--- src/rtl/insertion_sort_engine_pkg.sv ---
// insertion_sort_engine_pkg: state encodings and constants shared by the sort blocks
package insertion_sort_engine_pkg;
  typedef enum logic [3:0] {
    S_IDLE, S_C_CHECK, S_D_INIT, S_RD1, S_RD2, S_CMP, S_WR1, S_WR2, S_INCR, S_DONE
  } state_e;
  localparam int MEM_LAT = 1;
endpackage

--- src/rtl/insertion_sort_engine_if.sv ---
// insertion_sort_engine_if: control handshake and data-memory port of the sort engine
interface insertion_sort_engine_if #(
  parameter int DATA_W = 8,
  parameter int ADDR_W = 4
);
  logic                  c_s_go;
  logic [ADDR_W:0]       len;
  logic                  busy;
  logic                  done;
  logic [2*ADDR_W-1:0]   swap_cnt;
  logic [ADDR_W-1:0]     mem_addr;
  logic                  mem_rd;
  logic                  mem_wr;
  logic [DATA_W-1:0]     mem_wdata;
  logic [DATA_W-1:0]     mem_rdata;
  modport master (
    output c_s_go, len, mem_rdata,
    input  busy, done, swap_cnt, mem_addr, mem_rd, mem_wr, mem_wdata
  );
  modport slave (
    input  c_s_go, len, mem_rdata,
    output busy, done, swap_cnt, mem_addr, mem_rd, mem_wr, mem_wdata
  );
endinterface

--- src/rtl/insertion_sort_engine_cmp.sv ---
// sort_cmp: out-of-order test between two neighbouring words; equal words never swap
module sort_cmp #(
  parameter int DATA_W  = 8,
  parameter int DESCEND = 0,
  parameter int SIGNED  = 0
) (
  input  logic [DATA_W-1:0] a_i,
  input  logic [DATA_W-1:0] b_i,
  output logic              ooo_o
);
  logic gt, lt;
  assign gt    = (SIGNED != 0) ? ($signed(a_i) > $signed(b_i)) : (a_i > b_i);
  assign lt    = (SIGNED != 0) ? ($signed(a_i) < $signed(b_i)) : (a_i < b_i);
  assign ooo_o = (DESCEND != 0) ? lt : gt;
endmodule

--- src/rtl/insertion_sort_engine.sv ---
// insertion_sort_engine: in-place insertion sort of the first len words of a single-port memory
module insertion_sort_engine
  import insertion_sort_engine_pkg::*;
#(
  parameter int DATA_W  = 8,
  parameter int ADDR_W  = 4,
  parameter int DESCEND = 0,
  parameter int SIGNED  = 0
) (
  input  logic                    c_clk,
  input  logic                    c_s_rst,
  insertion_sort_engine_if.slave  bus
);
  localparam int DEPTH = 2**ADDR_W;
  localparam int IW    = ADDR_W + 1;
  state_e              state_q, state_d;
  logic [ADDR_W:0]     c_q, c_d, d_q, d_d, len_q, len_d;
  logic [DATA_W-1:0]   t1_q, t1_d, t2_q, t2_d, wdata_q, wdata_d;
  logic [2*ADDR_W-1:0] swap_q, swap_d;
  logic [ADDR_W-1:0]   addr_q, addr_d;
  logic                rd_q, rd_d, wr_q, wr_d, ooo;
  sort_cmp #(.DATA_W(DATA_W), .DESCEND(DESCEND), .SIGNED(SIGNED)) u_cmp (
    .a_i   (t1_q),
    .b_i   (bus.mem_rdata),
    .ooo_o (ooo)
  );
  always_comb begin
    state_d = state_q;
    c_d     = c_q;
    d_d     = d_q;
    len_d   = len_q;
    t1_d    = t1_q;
    t2_d    = t2_q;
    swap_d  = swap_q;
    case (state_q)
      S_IDLE: if (bus.c_s_go) begin
        state_d = S_C_CHECK;
        len_d   = (bus.len > IW'(DEPTH)) ? IW'(DEPTH) : bus.len;
        c_d     = IW'(1);
        swap_d  = '0;
      end
      S_C_CHECK: begin
        state_d = (c_q < len_q) ? S_D_INIT : S_DONE;
        d_d     = c_q;
      end
      S_D_INIT: state_d = S_RD1;
      S_RD1:    state_d = S_RD2;
      S_RD2: begin
        state_d = S_CMP;
        t1_d    = bus.mem_rdata;
      end
      S_CMP: begin
        state_d = ooo ? S_WR1 : S_INCR;
        t2_d    = bus.mem_rdata;
      end
      S_WR1:    state_d = S_WR2;
      S_WR2: begin
        state_d = (d_q == IW'(1)) ? S_INCR : S_RD1;
        d_d     = d_q - IW'(1);
        swap_d  = swap_q + 1'b1;
      end
      S_INCR: begin
        state_d = S_C_CHECK;
        c_d     = c_q + IW'(1);
      end
      S_DONE:   state_d = S_IDLE;
      default:  state_d = S_IDLE;
    endcase
    // strobes/address are registered, so they are derived from the state being entered
    rd_d    = (state_d == S_RD1) || (state_d == S_RD2);
    wr_d    = (state_d == S_WR1) || (state_d == S_WR2);
    addr_d  = (state_d == S_RD1 || state_d == S_WR1) ? ADDR_W'(d_d - IW'(1)) :
              (rd_d || wr_d) ? ADDR_W'(d_d) : addr_q;
    wdata_d = (state_d == S_WR1) ? t2_d : (state_d == S_WR2) ? t1_q : wdata_q;
  end
  always_ff @(posedge c_clk) begin
    if (c_s_rst) begin
      state_q <= S_IDLE;
      c_q     <= '0;
      d_q     <= '0;
      len_q   <= '0;
      t1_q    <= '0;
      t2_q    <= '0;
      swap_q  <= '0;
      addr_q  <= '0;
      wdata_q <= '0;
      rd_q    <= 1'b0;
      wr_q    <= 1'b0;
    end else begin
      state_q <= state_d;
      c_q     <= c_d;
      d_q     <= d_d;
      len_q   <= len_d;
      t1_q    <= t1_d;
      t2_q    <= t2_d;
      swap_q  <= swap_d;
      addr_q  <= addr_d;
      wdata_q <= wdata_d;
      rd_q    <= rd_d;
      wr_q    <= wr_d;
    end
  end
  assign bus.busy      = (state_q != S_IDLE);
  assign bus.done      = (state_q == S_DONE);
  assign bus.swap_cnt  = swap_q;
  assign bus.mem_addr  = addr_q;
  assign bus.mem_rd    = rd_q;
  assign bus.mem_wr    = wr_q;
  assign bus.mem_wdata = wdata_q;
endmodule

--- src/flat_wrapper.sv ---
// flat-port wrapper written by rule: the top's interface ports become plain ports
module insertion_sort_engine_flat import insertion_sort_engine_pkg::*;
#(
  parameter int DATA_W  = 8,
  parameter int ADDR_W  = 4,
  parameter int DESCEND = 0,
  parameter int SIGNED  = 0
)
  (c_clk, c_s_rst, bus_c_s_go, bus_len, bus_mem_rdata, bus_busy, bus_done, bus_swap_cnt, bus_mem_addr, bus_mem_rd, bus_mem_wr, bus_mem_wdata);
  insertion_sort_engine_if #(.DATA_W(DATA_W), .ADDR_W(ADDR_W)) bus_i ();
  input  logic c_clk;
  input  logic c_s_rst;
  input wire logic [$bits(bus_i.c_s_go)-1:0] bus_c_s_go;
  input wire logic [$bits(bus_i.len)-1:0] bus_len;
  input wire logic [$bits(bus_i.mem_rdata)-1:0] bus_mem_rdata;
  output wire logic [$bits(bus_i.busy)-1:0] bus_busy;
  output wire logic [$bits(bus_i.done)-1:0] bus_done;
  output wire logic [$bits(bus_i.swap_cnt)-1:0] bus_swap_cnt;
  output wire logic [$bits(bus_i.mem_addr)-1:0] bus_mem_addr;
  output wire logic [$bits(bus_i.mem_rd)-1:0] bus_mem_rd;
  output wire logic [$bits(bus_i.mem_wr)-1:0] bus_mem_wr;
  output wire logic [$bits(bus_i.mem_wdata)-1:0] bus_mem_wdata;
  assign bus_i.c_s_go = bus_c_s_go;
  assign bus_i.len = bus_len;
  assign bus_i.mem_rdata = bus_mem_rdata;
  assign bus_busy = bus_i.busy;
  assign bus_done = bus_i.done;
  assign bus_swap_cnt = bus_i.swap_cnt;
  assign bus_mem_addr = bus_i.mem_addr;
  assign bus_mem_rd = bus_i.mem_rd;
  assign bus_mem_wr = bus_i.mem_wr;
  assign bus_mem_wdata = bus_i.mem_wdata;
  insertion_sort_engine #(.DATA_W(DATA_W), .ADDR_W(ADDR_W), .DESCEND(DESCEND), .SIGNED(SIGNED)) u_core (.c_clk(c_clk), .c_s_rst(c_s_rst), .bus(bus_i));
endmodule
--- config.mk ---
export PLATFORM = ihp-sg13g2
export DESIGN_NAME = insertion_sort_engine_flat
export DESIGN_NICKNAME = d
export VERILOG_FILES = /design/src/rtl/insertion_sort_engine_pkg.sv /design/src/rtl/insertion_sort_engine_if.sv /design/src/rtl/insertion_sort_engine_cmp.sv /design/src/rtl/insertion_sort_engine.sv /design/src/flat_wrapper.sv
export SDC_FILE = /design/constraint.sdc
export NUM_CORES = 1
export LEC_CHECK = 0
export CELL_PAD_IN_SITES_DETAIL_PLACEMENT = 1
export CELL_PAD_IN_SITES_GLOBAL_PLACEMENT = 2
export CORE_UTILIZATION = 43
export CTS_CLUSTER_SIZE = 4
export DETAILED_ROUTE_END_ITERATION = 7
export DONT_BUFFER_PORTS = 1
export PLACE_DENSITY = 0.88
export SYNTH_ARGS = -nofsm -noshare
export SYNTH_HDL_FRONTEND = slang
export SYNTH_HIERARCHICAL = 1
export SYNTH_SLANG_ARGS = --single-unit
--- constraint.sdc ---
create_clock -name c_clk -period 5.14 [get_ports c_clk]
set_clock_uncertainty 0.2 [all_clocks]
set_input_delay 0 -clock c_clk [delete_from_list [all_inputs] [get_ports c_clk]]
set_output_delay 0 -clock c_clk [all_outputs]
set_load 0.01 [all_outputs]
==> results.ini <==
[worst_setup_path]
cp_max_fo=8
crit_top_cell=a221oi_1
ff2ff_setup_slack_ns=2.91
critPathCaptureType=flip-flop
path_class=flip-flop to flip-flop
cp_data_arrival_time_ns=2.16
cp_slowest_stage_delay_ns=0.38
crit_chain=inv_1 -> a221oi_1 -> a221oi_1 -> o21ai_1 -> nand3b_1 -> nor2_2 -> buf_1 -> a22oi_1 -> a21oi_1 -> dlygate4sd3_1
critPathRequiredTime_ns=5.07
start_kind=flip-flop
cpMaxStageDelayCell=dlygate4sd3_1

[route]
viasPerCell=5.89
wirelength_mm=10.7
dr_total_vias=2579
post_drt_wl_per_cell_um=24.4
dr.first_iter.drc_count=150
drc=0
ant_nets=0
firstDrtPassIters=4

[global_route]
grt_pass1_wl_mm=17.3
grt_pass1_vias=2716
grtUsageTotal=0.0716
grt_overflow_total=0
antenna_found_initial=0
grt_max_degree=47

[floorplan]
initial_utilization=0.447
num_rows=28
io_pins=40
tapCellCount=0
die_h_um=144
core_area_um2=11500
die_w_um=144
fp.dieArea_um2=20900

[yosys]
synth-xor-area-share=0.0197
ys_seq_area_frac=0.466
synth_comb_area_leader=simple AND/OR/NAND/NOR gates
synth-simple-area-share=0.272
syn_area_um2=5150
synth-seq-cells=49
synth.avg_cell_area_um2=14.6
synth-compound-area-share=0.182
synthMuxAreaShare=0.00704
ys_warn_count=5
synth_ff_type=dfrbpq_1
ys_types=32
syn_inst=353

[timing]
rsz0062_at_grt=false
maxSlewViolCount=0
period_share=0.434
tns_ns=0
holdWs_ns=0.0586
fanout_violations=0
relSlewSlack=0.835
worst_pin_slew_ns=0.414
setup_viol_count_final=0
min_period_ns=2.23
max_freq_mhz=448
hold_viol=0

[clock_network]
cts.sinks=49
htree_levels=3
cts.clk_slew.worst_paths_ns=0.05
cts.path.max_buffers=2
cts_tree=done
cts_root_buffer=buf_4
cts_buffers=9
clock_latency_ns=0.24

[placed_design]
io_buffers=0
gp_congestion=0.486
dpl.hpwl_mm=7.64

[power]
powerDensity_nw_per_um2=138
leakage_uw=0.326
peakVddDrop_mv=2.38
finalPower_uw=822

[final_layout]
final_cell_mix=49 x dfrbpq_1, 49 x tiehi, 47 x a21oi_1
drive_above_1_share=0.0411
fin_nets=449
fin_util=0.516
diodes=0
area_growth_pct=15.3

[flow_run]
maxCapViolations=0

[worst_hold_path]
hold_path_class=primary input to flip-flop

[outcome]
status=complete, no violations

[state kept, by name, summed over array words and instances, names as in the netlist]
| register | count |
|---|---|
| u_core/bus.mem_rd | 1 |
| u_core/bus.mem_wr | 1 |
| u_core/bus.mem_wdata | 8 |
| u_core/d_q | 5 |
| u_core/c_q | 5 |
| u_core/state_q | 4 |
| u_core/bus.mem_addr | 4 |
| u_core/bus.swap_cnt | 8 |
| u_core/t1_q | 8 |
| u_core/len_q | 5 |
[synth_stat cells (4+ instances only)]
cell type | number | area share
nor2_2 | 4 | 0.0084
o21ai_1 | 21 | 0.037
nand2b_1 | 10 | 0.018
a22oi_1 | 18 | 0.038
buf_1 | 9 | 0.013
and2_1 | 12 | 0.021
xnor2_1 | 5 | 0.014
inv_1 | 26 | 0.027
a21oi_1 | 47 | 0.083
nand3b_1 | 5 | 0.012
buf_2 | 4 | 0.0070
a221oi_1 | 6 | 0.017
dfrbpq_1 | 49 | 0.47
nand3_1 | 8 | 0.014
nor4_1 | 7 | 0.015
nor2_1 | 30 | 0.042
nand4_1 | 5 | 0.011
nand2_1 | 42 | 0.059
nor2b_1 | 11 | 0.019
nor3_1 | 12 | 0.021
[final timing paths]
kind / start / end / depth (start not counted)
min: bus_mem_rdata[7] / u_core/t1_q[7] / 3
min reg2reg: u_core/state_q[3] / u_core/state_q[2] / 1
max reg2reg: u_core/t1_q[4] / u_core/bus.mem_wdata[1] / 10
max: u_core/t1_q[4] / u_core/bus.mem_wdata[1] / 10
[critical path, delay by kind of cell, from the launching register on]
| family | cells | cell delay (ns) |
|---|---|---|
| compound gates | 5 | 0.75 |
| buf+inv | 3 | 0.66 |
| simple gates | 2 | 0.28 |
| flops | 1 | 0.24 |
[per-layer routing]
layer	up-vias	routed length, um	GRT usage
Metal3	22	4820	0.116
Metal5	-	0	0
Metal1	1376	-	-
Metal4	0	89	0
Metal2	1181	5790	0.178
[logic make-up after synthesis]
group / count (synthesis)
AOI/OAI and AO/OA: 95
xor gates and xnor gates: 7
buffers and inverters: 40
DFF: 49
muxes: 2
other: 1
and+or+nand+nor: 159
[what timing repair did]
| item | CTS | global route |
|---|---|---|
| setup buffers | 0 | 0 |
| resized for setup | 0 | 0 |
| hold buffers | 16 | 0 |
| hold endpoints to repair | 49 | 0 |
[cell type report]
class                      instances  area [um^2]
fill                             825         5590
multi-input combinational        263         2480
sequential                        49         2400
timing repair buffer              35          399
tie                               49          356
inverter                          26          142
clock buffer                       9          131
clock inverter                     7         38.1
[stage by stage]
stage	instance area [um^2]	worst slack (ns)	instances
2_1_floorplan	5500	3.53	401
3_3_place_gp	5450	3.25	397
3_5_place_dp	5450	3.25	397
4_1_cts	5880	2.87	429
5_1_grt	5950	2.71	438
6_report	5950	2.91	438
[power by group]
part | switching (uW) | total (uW) | internal [uW]
Sequential | 12.5 | 548 | 536
Combinational | 72.3 | 117 | 44.7
Clock | 87.8 | 157 | 68.7
Total | 173 | 822 | 649
Power figures use the tool's default switching activity.
